<file path="src/rtl/pht_update_ctrl_pkg.sv">
// rtl/pht_update_ctrl_pkg.sv - shared gshare constants, FSM encoding and counter helper
package pht_update_ctrl_pkg;

  localparam int GHR_WIDTH_DEF = 5;
  localparam int PHT_SIZE = 1 << GHR_WIDTH_DEF;
  localparam logic [1:0] CTR_INIT = 2'b10;

  typedef enum logic [1:0] {
    ST_INIT = 2'd0,
    ST_IDLE = 2'd1,
    ST_WR   = 2'd2
  } pht_state_e;

  // Saturating 2-bit counter step.
  function automatic logic [1:0] ctr_next(input logic [1:0] ctr, input logic taken);
    if (taken) return (ctr == 2'b11) ? 2'b11 : ctr + 2'b01;
    else       return (ctr == 2'b00) ? 2'b00 : ctr - 2'b01;
  endfunction

endpackage

</file>
<file path="src/rtl/pht_update_ctrl_if.sv">
// rtl/pht_update_ctrl_if.sv - lookup, update, table-port and status signals of the PHT controller
interface pht_update_ctrl_if #(parameter int GHR_WIDTH = 5);

  logic                 clear;
  logic                 lookup_valid;
  logic [31:0]          lookup_pc;
  logic                 lookup_ready;
  logic                 pred_valid;
  logic                 pred_taken;
  logic [GHR_WIDTH-1:0] pred_index;
  logic                 upd_valid;
  logic                 upd_taken;
  logic [GHR_WIDTH-1:0] upd_index;
  logic                 upd_ready;
  logic                 pht_en;
  logic                 pht_we;
  logic [GHR_WIDTH-1:0] pht_addr;
  logic [1:0]           pht_wdata;
  logic [1:0]           pht_rdata;
  logic                 busy;

  // master: fetch/decode side plus the table macro; slave: the controller.
  modport master (
    output clear, lookup_valid, lookup_pc, upd_valid, upd_taken, upd_index, pht_rdata,
    input  lookup_ready, pred_valid, pred_taken, pred_index, upd_ready,
           pht_en, pht_we, pht_addr, pht_wdata, busy
  );

  modport slave (
    input  clear, lookup_valid, lookup_pc, upd_valid, upd_taken, upd_index, pht_rdata,
    output lookup_ready, pred_valid, pred_taken, pred_index, upd_ready,
           pht_en, pht_we, pht_addr, pht_wdata, busy
  );

endinterface

</file>
<file path="src/rtl/pht_update_ctrl_upd_fifo.sv">
// rtl/pht_update_ctrl_upd_fifo.sv - update queue of {index, taken} entries with synchronous flush
module pht_update_ctrl_upd_fifo #(
  parameter int WIDTH = 6,
  parameter int DEPTH = 4
) (
  input  logic             clk,
  input  logic             rst,
  input  logic             flush,
  input  logic             push,
  input  logic [WIDTH-1:0] push_data,
  input  logic             pop,
  output logic [WIDTH-1:0] pop_data,
  output logic             full,
  output logic             empty
);

  localparam int AW = $clog2(DEPTH);
  localparam logic [AW:0] PTR_ONE = {{AW{1'b0}}, 1'b1};

  logic [WIDTH-1:0] mem [DEPTH];
  logic [AW:0]      wr_ptr;
  logic [AW:0]      rd_ptr;

  // Extra pointer bit separates full from empty when the low bits match.
  assign empty    = (wr_ptr == rd_ptr);
  assign full     = (wr_ptr[AW] != rd_ptr[AW]) && (wr_ptr[AW-1:0] == rd_ptr[AW-1:0]);
  assign pop_data = mem[rd_ptr[AW-1:0]];

  always_ff @(posedge clk or negedge rst) begin
    if (!rst) begin
      wr_ptr <= '0;
      rd_ptr <= '0;
    end else if (flush) begin
      wr_ptr <= '0;
      rd_ptr <= '0;
    end else begin
      if (push && !full) wr_ptr <= wr_ptr + PTR_ONE;
      if (pop && !empty) rd_ptr <= rd_ptr + PTR_ONE;
    end
  end

  always_ff @(posedge clk) begin
    if (push && !full && !flush) mem[wr_ptr[AW-1:0]] <= push_data;
  end

endmodule

</file>
<file path="src/rtl/pht_update_ctrl.sv">
// rtl/pht_update_ctrl.sv - gshare PHT port arbiter, GHR and init sweep; PHT_PERF_EN adds perf counters
module pht_update_ctrl
  import pht_update_ctrl_pkg::*;
#(
  parameter int GHR_WIDTH = GHR_WIDTH_DEF,
  parameter int UPD_DEPTH = 4
) (
  input  logic clk,
  input  logic rst,
`ifdef PHT_PERF_EN
  pht_update_ctrl_if.slave bus,
  output logic [31:0] perf_lookup_cnt,
  output logic [31:0] perf_update_cnt,
  output logic [31:0] perf_stall_cnt
`else
  pht_update_ctrl_if.slave bus
`endif
);

  localparam logic [GHR_WIDTH-1:0] IDX_ONE = {{(GHR_WIDTH-1){1'b0}}, 1'b1};

  pht_state_e           state, state_nxt;
  logic [GHR_WIDTH-1:0] sweep_cnt;
  logic [GHR_WIDTH-1:0] ghr;
  logic [GHR_WIDTH-1:0] lookup_idx;
  logic [GHR_WIDTH-1:0] hold_index;
  logic                 hold_taken;
  logic                 pred_valid_q;
  logic                 pred_init;
  logic [GHR_WIDTH-1:0] pred_index_q;
  logic                 fifo_full, fifo_empty;
  logic [GHR_WIDTH:0]   fifo_head;
  logic                 rd_grant;
  logic                 upd_ready_int;
  logic                 upd_push;
  logic                 lookup_ready_int;
  logic                 lookup_fire;
  logic                 pht_en_c, pht_we_c;
  logic [GHR_WIDTH-1:0] pht_addr_c;
  logic [1:0]           pht_wdata_c;
  logic                 unused_pc;

  assign unused_pc  = ^{bus.lookup_pc[31:GHR_WIDTH+2], bus.lookup_pc[1:0]};
  assign lookup_idx = bus.lookup_pc[GHR_WIDTH+1:2] ^ ghr;

  assign upd_ready_int = !fifo_full && (state != ST_INIT);
  assign upd_push      = bus.upd_valid && upd_ready_int && !bus.clear;

  // Updates yield to lookups unless the queue would otherwise back up ID.
  assign rd_grant = (state == ST_IDLE) && !fifo_empty && (!bus.lookup_valid || fifo_full);

  assign lookup_ready_int = rst && ((state == ST_INIT) || ((state == ST_IDLE) && !rd_grant));
  assign lookup_fire      = bus.lookup_valid && lookup_ready_int;

  pht_update_ctrl_upd_fifo #(
    .WIDTH (GHR_WIDTH + 1),
    .DEPTH (UPD_DEPTH)
  ) u_upd_fifo (
    .clk       (clk),
    .rst       (rst),
    .flush     (bus.clear),
    .push      (upd_push),
    .push_data ({bus.upd_index, bus.upd_taken}),
    .pop       (rd_grant),
    .pop_data  (fifo_head),
    .full      (fifo_full),
    .empty     (fifo_empty)
  );

  always_comb begin
    state_nxt   = state;
    pht_en_c    = 1'b0;
    pht_we_c    = 1'b0;
    pht_addr_c  = '0;
    pht_wdata_c = '0;
    case (state)
      ST_INIT: begin
        pht_en_c    = 1'b1;
        pht_we_c    = 1'b1;
        pht_addr_c  = sweep_cnt;
        pht_wdata_c = CTR_INIT;
        if (sweep_cnt == '1) state_nxt = ST_IDLE;
      end
      ST_IDLE: begin
        if (rd_grant) begin
          pht_en_c   = 1'b1;
          pht_addr_c = fifo_head[GHR_WIDTH:1];
          state_nxt  = ST_WR;
        end else if (bus.lookup_valid) begin
          pht_en_c   = 1'b1;
          pht_addr_c = lookup_idx;
        end
      end
      ST_WR: begin
        pht_en_c    = 1'b1;
        pht_we_c    = 1'b1;
        pht_addr_c  = hold_index;
        pht_wdata_c = ctr_next(bus.pht_rdata, hold_taken);
        state_nxt   = ST_IDLE;
      end
      default: state_nxt = ST_INIT;
    endcase
    if (bus.clear) state_nxt = ST_INIT;
    if (!rst) begin
      pht_en_c = 1'b0;
      pht_we_c = 1'b0;
    end
  end

  always_ff @(posedge clk or negedge rst) begin
    if (!rst) begin
      state        <= ST_INIT;
      sweep_cnt    <= '0;
      ghr          <= '0;
      hold_index   <= '0;
      hold_taken   <= 1'b0;
      pred_valid_q <= 1'b0;
      pred_init    <= 1'b0;
      pred_index_q <= '0;
    end else begin
      state        <= state_nxt;
      pred_valid_q <= lookup_fire;
      if (lookup_fire) begin
        pred_index_q <= lookup_idx;
        pred_init    <= (state == ST_INIT);
      end
      if (rd_grant) begin
        hold_index <= fifo_head[GHR_WIDTH:1];
        hold_taken <= fifo_head[0];
      end
      if (bus.clear) begin
        sweep_cnt <= '0;
        ghr       <= '0;
      end else begin
        if (state == ST_INIT) sweep_cnt <= sweep_cnt + IDX_ONE;
        if (upd_push) ghr <= {ghr[GHR_WIDTH-2:0], bus.upd_taken};
      end
    end
  end

  assign bus.lookup_ready = lookup_ready_int;
  assign bus.upd_ready    = upd_ready_int;
  assign bus.pred_valid   = pred_valid_q;
  assign bus.pred_taken   = pred_valid_q && (pred_init || bus.pht_rdata[1]);
  assign bus.pred_index   = pred_index_q;
  assign bus.pht_en       = pht_en_c;
  assign bus.pht_we       = pht_we_c;
  assign bus.pht_addr     = pht_addr_c;
  assign bus.pht_wdata    = pht_wdata_c;
  assign bus.busy         = (state == ST_INIT);

`ifdef PHT_PERF_EN
  always_ff @(posedge clk or negedge rst) begin
    if (!rst) begin
      perf_lookup_cnt <= '0;
      perf_update_cnt <= '0;
      perf_stall_cnt  <= '0;
    end else if (bus.clear) begin
      perf_lookup_cnt <= '0;
      perf_update_cnt <= '0;
      perf_stall_cnt  <= '0;
    end else begin
      if (lookup_fire) perf_lookup_cnt <= perf_lookup_cnt + 32'd1;
      if (state == ST_WR) perf_update_cnt <= perf_update_cnt + 32'd1;
      if (bus.lookup_valid && !lookup_ready_int) perf_stall_cnt <= perf_stall_cnt + 32'd1;
    end
  end
`endif

endmodule

</file>
<file path="src/flat_wrapper.sv">
// flat-port wrapper written by rule: the top's interface ports become plain ports
module pht_update_ctrl_flat import pht_update_ctrl_pkg::*;
#(
  parameter int GHR_WIDTH = GHR_WIDTH_DEF,
  parameter int UPD_DEPTH = 4
)
  (clk, rst, bus_clear, bus_lookup_valid, bus_lookup_pc, bus_upd_valid, bus_upd_taken, bus_upd_index, bus_pht_rdata, bus_lookup_ready, bus_pred_valid, bus_pred_taken, bus_pred_index, bus_upd_ready, bus_pht_en, bus_pht_we, bus_pht_addr, bus_pht_wdata, bus_busy);
  pht_update_ctrl_if #(.GHR_WIDTH(GHR_WIDTH)) bus_i ();
  input  logic clk;
  input  logic rst;
  input wire logic [$bits(bus_i.clear)-1:0] bus_clear;
  input wire logic [$bits(bus_i.lookup_valid)-1:0] bus_lookup_valid;
  input wire logic [$bits(bus_i.lookup_pc)-1:0] bus_lookup_pc;
  input wire logic [$bits(bus_i.upd_valid)-1:0] bus_upd_valid;
  input wire logic [$bits(bus_i.upd_taken)-1:0] bus_upd_taken;
  input wire logic [$bits(bus_i.upd_index)-1:0] bus_upd_index;
  input wire logic [$bits(bus_i.pht_rdata)-1:0] bus_pht_rdata;
  output wire logic [$bits(bus_i.lookup_ready)-1:0] bus_lookup_ready;
  output wire logic [$bits(bus_i.pred_valid)-1:0] bus_pred_valid;
  output wire logic [$bits(bus_i.pred_taken)-1:0] bus_pred_taken;
  output wire logic [$bits(bus_i.pred_index)-1:0] bus_pred_index;
  output wire logic [$bits(bus_i.upd_ready)-1:0] bus_upd_ready;
  output wire logic [$bits(bus_i.pht_en)-1:0] bus_pht_en;
  output wire logic [$bits(bus_i.pht_we)-1:0] bus_pht_we;
  output wire logic [$bits(bus_i.pht_addr)-1:0] bus_pht_addr;
  output wire logic [$bits(bus_i.pht_wdata)-1:0] bus_pht_wdata;
  output wire logic [$bits(bus_i.busy)-1:0] bus_busy;
  assign bus_i.clear = bus_clear;
  assign bus_i.lookup_valid = bus_lookup_valid;
  assign bus_i.lookup_pc = bus_lookup_pc;
  assign bus_i.upd_valid = bus_upd_valid;
  assign bus_i.upd_taken = bus_upd_taken;
  assign bus_i.upd_index = bus_upd_index;
  assign bus_i.pht_rdata = bus_pht_rdata;
  assign bus_lookup_ready = bus_i.lookup_ready;
  assign bus_pred_valid = bus_i.pred_valid;
  assign bus_pred_taken = bus_i.pred_taken;
  assign bus_pred_index = bus_i.pred_index;
  assign bus_upd_ready = bus_i.upd_ready;
  assign bus_pht_en = bus_i.pht_en;
  assign bus_pht_we = bus_i.pht_we;
  assign bus_pht_addr = bus_i.pht_addr;
  assign bus_pht_wdata = bus_i.pht_wdata;
  assign bus_busy = bus_i.busy;
  pht_update_ctrl #(.GHR_WIDTH(GHR_WIDTH), .UPD_DEPTH(UPD_DEPTH)) u_core (.clk(clk), .rst(rst), .bus(bus_i));
endmodule
</file>
<file path="config.mk">
export PLATFORM = ihp-sg13g2
export DESIGN_NAME = pht_update_ctrl_flat
export DESIGN_NICKNAME = d
export VERILOG_FILES = /design/src/rtl/pht_update_ctrl_pkg.sv /design/src/rtl/pht_update_ctrl_if.sv /design/src/rtl/pht_update_ctrl_upd_fifo.sv /design/src/rtl/pht_update_ctrl.sv /design/src/flat_wrapper.sv
export SDC_FILE = /design/constraint.sdc
export NUM_CORES = 1
export LEC_CHECK = 0
export BUFFER_PORTS_ARGS = -buffer_cell sg13g2_buf_4
export CORE_ASPECT_RATIO = 1.5
export CORE_MARGIN = 25
export CORE_UTILIZATION = 48
export CTS_CLUSTER_SIZE = 6
export DETAILED_ROUTE_END_ITERATION = 8
export GPL_ROUTABILITY_DRIVEN = 0
export PLACE_DENSITY_LB_ADDON = 0.15
export SLEW_MARGIN = 40
export SYNTH_ARGS = -nofsm -noshare
export SYNTH_HDL_FRONTEND = slang
export SYNTH_HIERARCHICAL = 1
export SYNTH_SLANG_ARGS = --single-unit
export TNS_END_PERCENT = 100
</file>
<file path="constraint.sdc">
create_clock -name clk -period 2.74 [get_ports clk]
set_clock_uncertainty 0.05 [all_clocks]
set_input_delay 0.137 -clock clk [delete_from_list [all_inputs] [get_ports clk]]
set_output_delay 0.137 -clock clk [all_outputs]
set_load 0.05 [all_outputs]
</file>
==> impl_metrics.sql, run 1 <==
INSERT INTO impl_metrics (metric_group, metric, value, unit) VALUES
('global_route', 'grt_util_all_layers', '5.19', '%'),
('synth', 'synth-xor-area-share', '3.87', '%'),
('placement', 'post-place-cells', '309', ''),
('sta', 'period_needed', '2.24', 'ns'),
('die', 'num_rows', '33', ''),
('worst_setup_path', 'worst-setup-path-type', 'reg -> reg', ''),
('finish', 'finish.cell_count_without_fillers', '319', ''),
('power', 'net-switching-power', '249', 'uW'),
('sta', 'share_of_the_clock_period_used_by_the_worst_path_after_layout', '81.6', '%'),
('routing', 'route.vias.total', '1883', ''),
('synth', 'synth-simple-area-share', '13.6', '%'),
('routing', 'drc_errors', '0', ''),
('synth', 'synth_flop_cell', 'sg13g2_dfrbpq_1', ''),
('synth', 'ys_seq_elements', '55', ''),
('worst_setup_path', 'timing.critical_path.arrival', '2.30', 'ns'),
('run_status', 'run_status', 'finished, final reports clean', ''),
('synth', 'synth.mux.area_fraction', '20.2', '%'),
('placement', 'post-place-ws', '0.506', 'ns'),
('synth', 'mappedNetlistArea', '5260', 'um^2'),
('routing', 'route.antenna.remaining_nets', '0', ''),
('power', 'power-per-cell-area', '259', 'nW/um^2'),
('synth', 'most_frequent_cells_after_synthesis', 'sg13g2_dfrbpq_1 (55), sg13g2_mux2_1 (46), sg13g2_nor2b_1 (16)', ''),
('power', 'sequentialPowerShare', '73.0', '%'),
('synth', 'synth.largest_area_cell', 'sg13g2_dfrbpq_1', ''),
('power', 'total_power', '1.54', 'mW'),
('finish', 'post_route_cells_drive_above_1_share', '16.6', '%'),
('worst_setup_path', 'cp-end-kind', 'flip-flop', ''),
('cts', 'tritoncts_num_sinks', '55', ''),
('finish', 'finalNetCount', '365', ''),
('die', 'tapcell.inserted', '0', ''),
('synth', 'synth_area_leaders', 'sg13g2_dfrbpq_1 (51%), sg13g2_mux2_1 (16%), sg13g2_mux4_1 (4.3%)', ''),
('finish', 'diodes', '0', ''),
('routing', 'wl', '8660', 'um'),
('power', 'p_int', '1.29', 'mW'),
('synth', 'synth-compound-area-share', '5.14', '%'),
('routing', 'detail_route.vias_per_cell', '5.90', ''),
('finish', 'fin_area', '5960', 'um^2'),
('worst_setup_path', 'setup_crit_start_kind', 'flip-flop', ''),
('sta', 'drv_slew', '0', ''),
('power', 'vdd_ir_drop_max', '0.00249', 'V'),
('routing', 'metal4RoutedLength', '165', 'um'),
('sta', 'fin_tns_setup', '0', 'ns'),
('die', 'floorplan.die.height', '178', 'um'),
('power', 'leakage', '323', 'nW'),
('finish', 'syn_to_final_growth', '13.4', '%'),
('routing', 'post_drt_wl_per_cell', '27.1', 'um'),
('job', 'cap_viol_max_count', '0', ''),
('sta', 'worst_slew_margin_rel', '79.0', '%'),
('sta', 'fmax', '447', 'MHz'),
('cts', 'cts_setup_buffers', '0', ''),
('cts', 'cts_made_buffers', '9', ''),
('sta', 'rsz0062_at_grt', 'no', ''),
('synth', 'synth.most_common_cell', 'sg13g2_dfrbpq_1', ''),
('placement', 'placement.cell_area', '5820', 'um^2'),
('cts', 'path_clk_slew', '0.05', 'ns'),
('power', 'power.clock.fraction', '18.3', '%'),
('global_route', 'maximum_number_of_pins_on_one_net_before_global_route_repair', '9', ''),
('synth', 'ys_types', '34', ''),
('die', 'core', '10600', 'um^2'),
('global_route', 'grt_pass1_vias', '2026', ''),
('worst_setup_path', 'reg2regPathDepth', '8', ''),
('cts', 'clkLatencyLatePin', '0.23', 'ns'),
('synth', 'synthesis.instances', '247', ''),
('worst_setup_path', 'critical_path.max_fanout', '8', ''),
('routing', 'metal3_length', '3560', 'um'),
('die', 'floorplan.initialDensity', '49.6', '%'),
('cts', 'ctsRootBufferMaster', 'sg13g2_buf_4', ''),
('routing', 'detail_route.wirelength.metal2', '4930', 'um'),
('cts', 'cts_tree', 'built', ''),
('sta', 'worst_pin_slew', '0.526', 'ns'),
('power', 'p_sw_share', '16.1', '%');
==> path summary, 6_finish.rpt <==
| kind | startpoint | endpoint | slack (ns) |
|---|---|---|---|
| worst max-delay path | u_core/u_upd_fifo/rd_ptr[1]$_DFFE_PN0P_ | u_core/u_upd_fifo/mem[3][0]$_DFFE_PP_ | 0.50 |
| worst min-delay path | rst | u_core/state[0]$_DFFE_PN0P_ | 0.04 |
| worst max register to register | u_core/u_upd_fifo/rd_ptr[1]$_DFFE_PN0P_ | u_core/u_upd_fifo/mem[3][0]$_DFFE_PP_ | 0.50 |
| worst min register to register | u_core/u_upd_fifo/mem[3][5]$_DFFE_PP_ | u_core/u_upd_fifo/mem[3][5]$_DFFE_PP_ | 0.27 |
| max in group asynchronous | rst | u_core/hold_index[3]$_DFFE_PN0P_ | 1.99 |
| min in group clk | bus_upd_index[4] | u_core/u_upd_fifo/mem[3][5]$_DFFE_PP_ | 0.06 |
==> critical path, cell delays in order, from the launching register on <==
cell and delay (ns):
sg13g2_dfrbpq_1 0.30, sg13g2_xnor2_1 0.18, sg13g2_nand3_1 0.13, sg13g2_inv_2 0.12, sg13g2_nor3_2 0.30, sg13g2_nor2b_1 0.31, sg13g2_inv_1 0.16, sg13g2_or4_1 0.38
sg13g2_mux2_1 0.18
==> layout by cell type, fill, tap and decap left out, types with 10 or more instances in the layout <==
cell type         n
sg13g2_o21ai_1   12
sg13g2_xor2_1    11
sg13g2_tiehi     24
sg13g2_buf_4     45
sg13g2_nand2_1   10
sg13g2_mux2_1    46
sg13g2_nor2b_1   16
sg13g2_dfrbpq_1  55
sg13g2_buf_1     14
==> kinds of logic after synthesis <==
kind of cell              count (synthesis)
AOI/OAI and AO/OA                        28
and+or+nand+nor                          75
other                                     1
buffers and inverters                    22
muxes                                    52
DFF                                      55
xor gates and xnor gates                 14
==> per-layer routing <==
layer | vias up | GRT usage [%] | share of wire (%)
Metal1 | 1037 | - | -
Metal2 | 827 | 13.9 | 57
Metal3 | 19 | 7.52 | 41
Metal4 | 0 | 0 | 1.9
Metal5 | - | 0 | 0
==> flip-flops by register name, summed over array words and instances (netlist names) <==
name / flops
u_core/state: 2
u_core/u_upd_fifo/mem: 24
u_core/hold_index: 5
u_core/hold_taken: 1
u_core/pred_init: 1
u_core/u_upd_fifo/rd_ptr: 3
u_core/ghr: 5
u_core/bus.pred_index: 5
u_core/bus.pred_valid: 1
u_core/sweep_cnt: 5
u_core/u_upd_fifo/wr_ptr: 3
==> power groups by stage <==
stage	registers (mW)	clock network (mW)	logic, mW
2_1_floorplan	1.16	0	0.0603
6_report	1.13	0.283	0.135
3_5_place_dp	1.14	0	0.136
3_3_place_gp	1.14	0	0.135
4_1_cts	1.13	0.298	0.137
5_1_grt	1.13	0.328	0.146
==> layout make-up <==
cell class              count  area (um^2)  area share [%]
flip-flops and latches     55         2690            45.2
repair buffers             51          633            10.6
clock buffers               9          131            2.19
clock inverters             1         5.44          0.0914
multi-input cells         169         2250            37.8
tie cells                  24          174            2.92
inverters                  10         68.9            1.16
Note: power is estimated with default switching activity, not from simulation.
==> run 2: changes to the inputs <==
- ABC_AREA: unset -> 1
- clock period: 2.74 -> 1.9 ns (I/O delays scaled with it)
==> run 2 against run 1 <==
Effect of this change: critical path depth increased by 4; fmax increased by 30%; count of clock-buffer cells in the layout unchanged; register-to-register slack got worse by 0.32 ns; hold slack improved by 0.037 ns; non-clock buffer count increased by 18; synthesized cell count increased by 40%.
==> impl_metrics.sql, run 2 <==
INSERT INTO impl_metrics (metric_group, metric, value, unit) VALUES
('run_status', 'run_status', 'finished, final reports clean', ''),
('finish', 'finalNetCount', '483', ''),
('min_path', 'worst_hold_path.num_cells', '4', ''),
('power', 'total_power', '2.79', 'mW'),
('sta', 'fmax', '581', 'MHz'),
('synth', 'most_frequent_cells_after_synthesis', 'sg13g2_nand2_1 (88), sg13g2_dfrbpq_1 (55), sg13g2_nand3_1 (42)', ''),
('cts', 'cts_tree', 'built', ''),
('power', 'power-per-cell-area', '452', 'nW/um^2'),
('worst_setup_path', 'critical_path.slowest_cell', 'sg13g2_dfrbpq_1', ''),
('cts', 'tritoncts_num_sinks', '55', ''),
('worst_setup_path', 'crit_path_cell_trace', 'xnor2_1 > nand2_1 > nor2b_2 > buf_1 > nor2_2 > nand3_1 > inv_4 > inv_1 > nor3_2 > buf_2 > nand3_1 > nand2_1', ''),
('routing', 'route.vias.total', '2475', ''),
('global_route', 'grt_overflow_total', '0', ''),
('routing', 'wl', '9720', 'um'),
('worst_setup_path', 'startpoint', 'u_core/u_upd_fifo/rd_ptr[0]$_DFFE_PN0P_', ''),
('finish', 'layout.cells.most_common_list', 'sg13g2_nand2_1 (88), sg13g2_dfrbpq_1 (55), sg13g2_buf_4 (45)', ''),
('sta', 'setup_viol', '0', ''),
('die', 'tapcell.inserted', '0', ''),
('worst_setup_path', 'r2r-start', 'u_core/u_upd_fifo/rd_ptr[0]$_DFFE_PN0P_', ''),
('power', 'sequentialPowerShare', '67.2', '%'),
('routing', 'drt_iter0_drc', '144', ''),
('die', 'io_pins', '64', ''),
('finish', 'syn_to_final_growth', '19.4', '%'),
('cts', 'htree_num_levels', '3', ''),
('routing', 'drt_first_pass_iters', '4', ''),
('worst_setup_path', 'path_buf_inv', '4', ''),
('power', 'leakage', '297', 'nW'),
('synth', 'synth_flop_cell', 'sg13g2_dfrbpq_1', ''),
('worst_setup_path', 'setup_crit_start_kind', 'flip-flop', ''),
('die', 'dieWidth', '135', 'um'),
('global_route', 'grt_util_all_layers', '5.84', '%'),
('worst_setup_path', 'critical_path.max_fanout', '8', ''),
('synth', 'synthesis.instances', '345', ''),
('worst_setup_path', 'cp-end-kind', 'flip-flop', ''),
('placement', 'dp_hpwl', '7830', 'um'),
('power', 'p_int', '2.19', 'mW'),
('worst_setup_path', 'reg2regPathDepth', '12', ''),
('cts', 'ctsRootBufferMaster', 'sg13g2_buf_4', ''),
('synth', 'synth.largest_area_cell', 'sg13g2_dfrbpq_1', ''),
('finish', 'largest_register_ffs', '24', ''),
('die', 'die_area', '23900', 'um^2'),
('synth', 'ys_types', '29', ''),
('sta', 'worst_pin_slew', '0.313', 'ns'),
('sta', 'fin_tns_setup', '0', 'ns'),
('cts', 'clkLatencyLatePin', '0.24', 'ns'),
('worst_setup_path', 'timing.critical_path.arrival', '1.79', 'ns'),
('worst_setup_path', 'critical-path-top-delay-family', 'simple AND/OR/NAND/NOR gates', ''),
('cts', 'clock_path_buffers', '2', ''),
('global_route', 'antenna_found_initial', '0', ''),
('synth', 'seq_area_frac_synth', '52.0', '%'),
('power', 'power.clock.fraction', '15.0', '%'),
('worst_setup_path', 'critical_path_required', '1.97', 'ns'),
('routing', 'post_drt_wl_per_cell', '22.2', 'um'),
('worst_setup_path', 'reg2reg_setup_slack', '0.18', 'ns'),
('routing', 'route.antenna.remaining_nets', '0', ''),
('cts', 'cts_made_buffers', '9', ''),
('placement', 'portBuffers', '36', ''),
('finish', 'post_route_cells_drive_above_1_share', '14.4', '%'),
('sta', 'drv_slew', '0', ''),
('routing', 'detail_route.vias_per_cell', '5.66', ''),
('routing', 'drc_errors', '0', ''),
('power', 'combinationalPowerShare', '17.8', '%'),
('sta', 'period_needed', '1.72', 'ns'),
('global_route', 'maximum_number_of_pins_on_one_net_before_global_route_repair', '9', ''),
('min_path', 'hold_path_class', 'in -> reg', ''),
('worst_setup_path', 'slowest_delay', '0.25', 'ns'),
('sta', 'fanout_violations', '0', ''),
('global_route', 'first_pass_grt_wire_length', '15300', 'um'),
('worst_setup_path', 'worst-setup-path-type', 'reg -> reg', ''),
('die', 'core', '10500', 'um^2'),
('synth', 'netlist.area_leader.share', '52.0', '%'),
('finish', 'diodes', '0', ''),
('power', 'net-switching-power', '607', 'uW'),
('job', 'cap_viol_max_count', '0', ''),
('sta', 'rsz0062_at_grt', 'no', ''),
('synth', 'synth_area_leaders', 'sg13g2_dfrbpq_1 (52%), sg13g2_nand2_1 (12%), sg13g2_nand3_1 (7.4%)', ''),
('finish', 'layout_commonest_cell', 'sg13g2_nand2_1', ''),
('synth', 'ys_seq_elements', '55', ''),
('power', 'p_sw_share', '21.7', '%'),
('synth', 'synth.avg_cell_area', '15.0', 'um^2'),
('worst_setup_path', 'worst-path-stages', '12', ''),
('synth', 'mappedNetlistArea', '5180', 'um^2'),
('worst_setup_path', 'worst_r2r_endpoint', 'u_core/u_upd_fifo/mem[2][1]$_DFFE_PP_', ''),
('die', 'num_rows', '33', ''),
('sta', 'final_hold_fails', '0', ''),
('die', 'floorplan.die.height', '177', 'um'),
('synth', 'synth.most_common_cell', 'sg13g2_nand2_1', ''),
('cts', 'path_clk_slew', '0.05', 'ns'),
('sta', 'worst_slew_margin_rel', '87.5', '%'),
('global_route', 'grt_pass1_vias', '2397', ''),
('worst_setup_path', 'setup.worst_path.end', 'u_core/u_upd_fifo/mem[2][1]$_DFFE_PP_', ''),
('synth', 'yosysWarnings', '5', ''),
('sta', 'share_of_the_clock_period_used_by_the_worst_path_after_layout', '90.6', '%'),
('die', 'floorplan.initialDensity', '49.5', '%'),
('power', 'vdd_ir_drop_max', '0.00509', 'V');
## run 2: changes by cell type after synthesis, sizes merged, moves of 3 or more
cell and delta:
nand3 +35, nand2b -7, nor2 +17, a22oi +5, nand4 +7, inv +27, mux2 -45, o21ai +18
xor2 -5, a21oi -5, nand2 +80, mux4 -6, or4 -3, nor2b -13
## run 2: worst min-delay path by stage
stage                                 endpoint                         start
2_1_floorplan  u_core/sweep_cnt[0]$_DFFE_PN0P_                     bus_clear
3_3_place_gp      u_core/pred_init$_DFFE_PN0P_  u_core/pred_init$_DFFE_PN0P_
3_5_place_dp      u_core/pred_init$_DFFE_PN0P_  u_core/pred_init$_DFFE_PN0P_
4_1_cts            u_core/state[1]$_DFFE_PN0P_              bus_lookup_valid
5_1_grt            u_core/state[1]$_DFFE_PN0P_              bus_lookup_valid
6_report           u_core/state[1]$_DFFE_PN0P_              bus_lookup_valid
## run 2: worst reg2reg max path, stage by stage (launching register included)
cell	delay, ns
sg13g2_dfrbpq_1	0.25
sg13g2_xnor2_1	0.13
sg13g2_nand2_1	0.07
sg13g2_nor2b_2	0.06
sg13g2_buf_1	0.09
sg13g2_nor2_2	0.07
sg13g2_nand3_1	0.21
sg13g2_inv_4	0.08
sg13g2_inv_1	0.09
sg13g2_nor3_2	0.20
sg13g2_buf_2	0.18
sg13g2_nand3_1	0.08
sg13g2_nand2_1	0.05
## run 2: per-stage QoR
step	cells	utilization (%)	cell area [um^2]	hold WS, ns	worst slack [ns]
after floorplan	368	-	5350	0.104	0.256
after global routing	437	59.0	6190	0.0509	0.0180
after global placement	416	56.3	5900	0.228	0.251
after CTS	433	58.7	6150	0.0367	0.0649
after detailed placement	416	56.3	5900	0.232	0.238
final	437	59.0	6190	0.0812	0.179
## run 2: power by group through the flow
stage	Combinational [mW]	Clock (mW)	Sequential, mW
2_1_floorplan	0.295	0	1.91
3_3_place_gp	0.483	0	1.90
3_5_place_dp	0.491	0	1.90
4_1_cts	0.503	0.438	1.88
5_1_grt	0.551	0.481	1.89
6_report	0.498	0.419	1.88
## run 2: timing repair
action | in CTS | in global routing
setup buffers | 0 | 4
endpoints found under the hold margin | 25 | 0
gates resized for setup | 0 | 1
hold buffers | 7 | 0
endpoints found under the setup margin | 0 | 5
## run 2: metal layers
| metal | vias to the layer above | wire [um] | GRT usage (%) |
|---|---|---|---|
| Metal1 | 1339 | - | - |
| Metal2 | 1074 | 5500 | 16.3 |
| Metal3 | 62 | 3760 | 7.97 |
| Metal4 | 0 | 464 | 0 |
| Metal5 | - | 0 | 0 |
## run 2: cell type report
| cell class | count | area [um^2] |
|---|---|---|
| Clock inverter | 1 | 5.44 |
| Inverter | 37 | 212 |
| Tie cell | 24 | 174 |
| Multi-Input combinational cell | 242 | 2140 |
| Fill cell | 584 | 4290 |
| Timing Repair Buffer | 69 | 831 |
| Sequential cell | 55 | 2690 |
| Clock buffer | 9 | 131 |
## run 2: cells by family (layout without fill, tap and decap cells)
family          after synthesis  in the layout  share of synthesized area [%]
compound gates               44             44                           8.05
xor+xnor                     10             10                           2.80
buf+inv                      47            116                           6.62
flops                        55             55                           52.0
other cells                   1             24                          0.140
mux                           1              1                          0.350
simple gates                187            187                           30.0
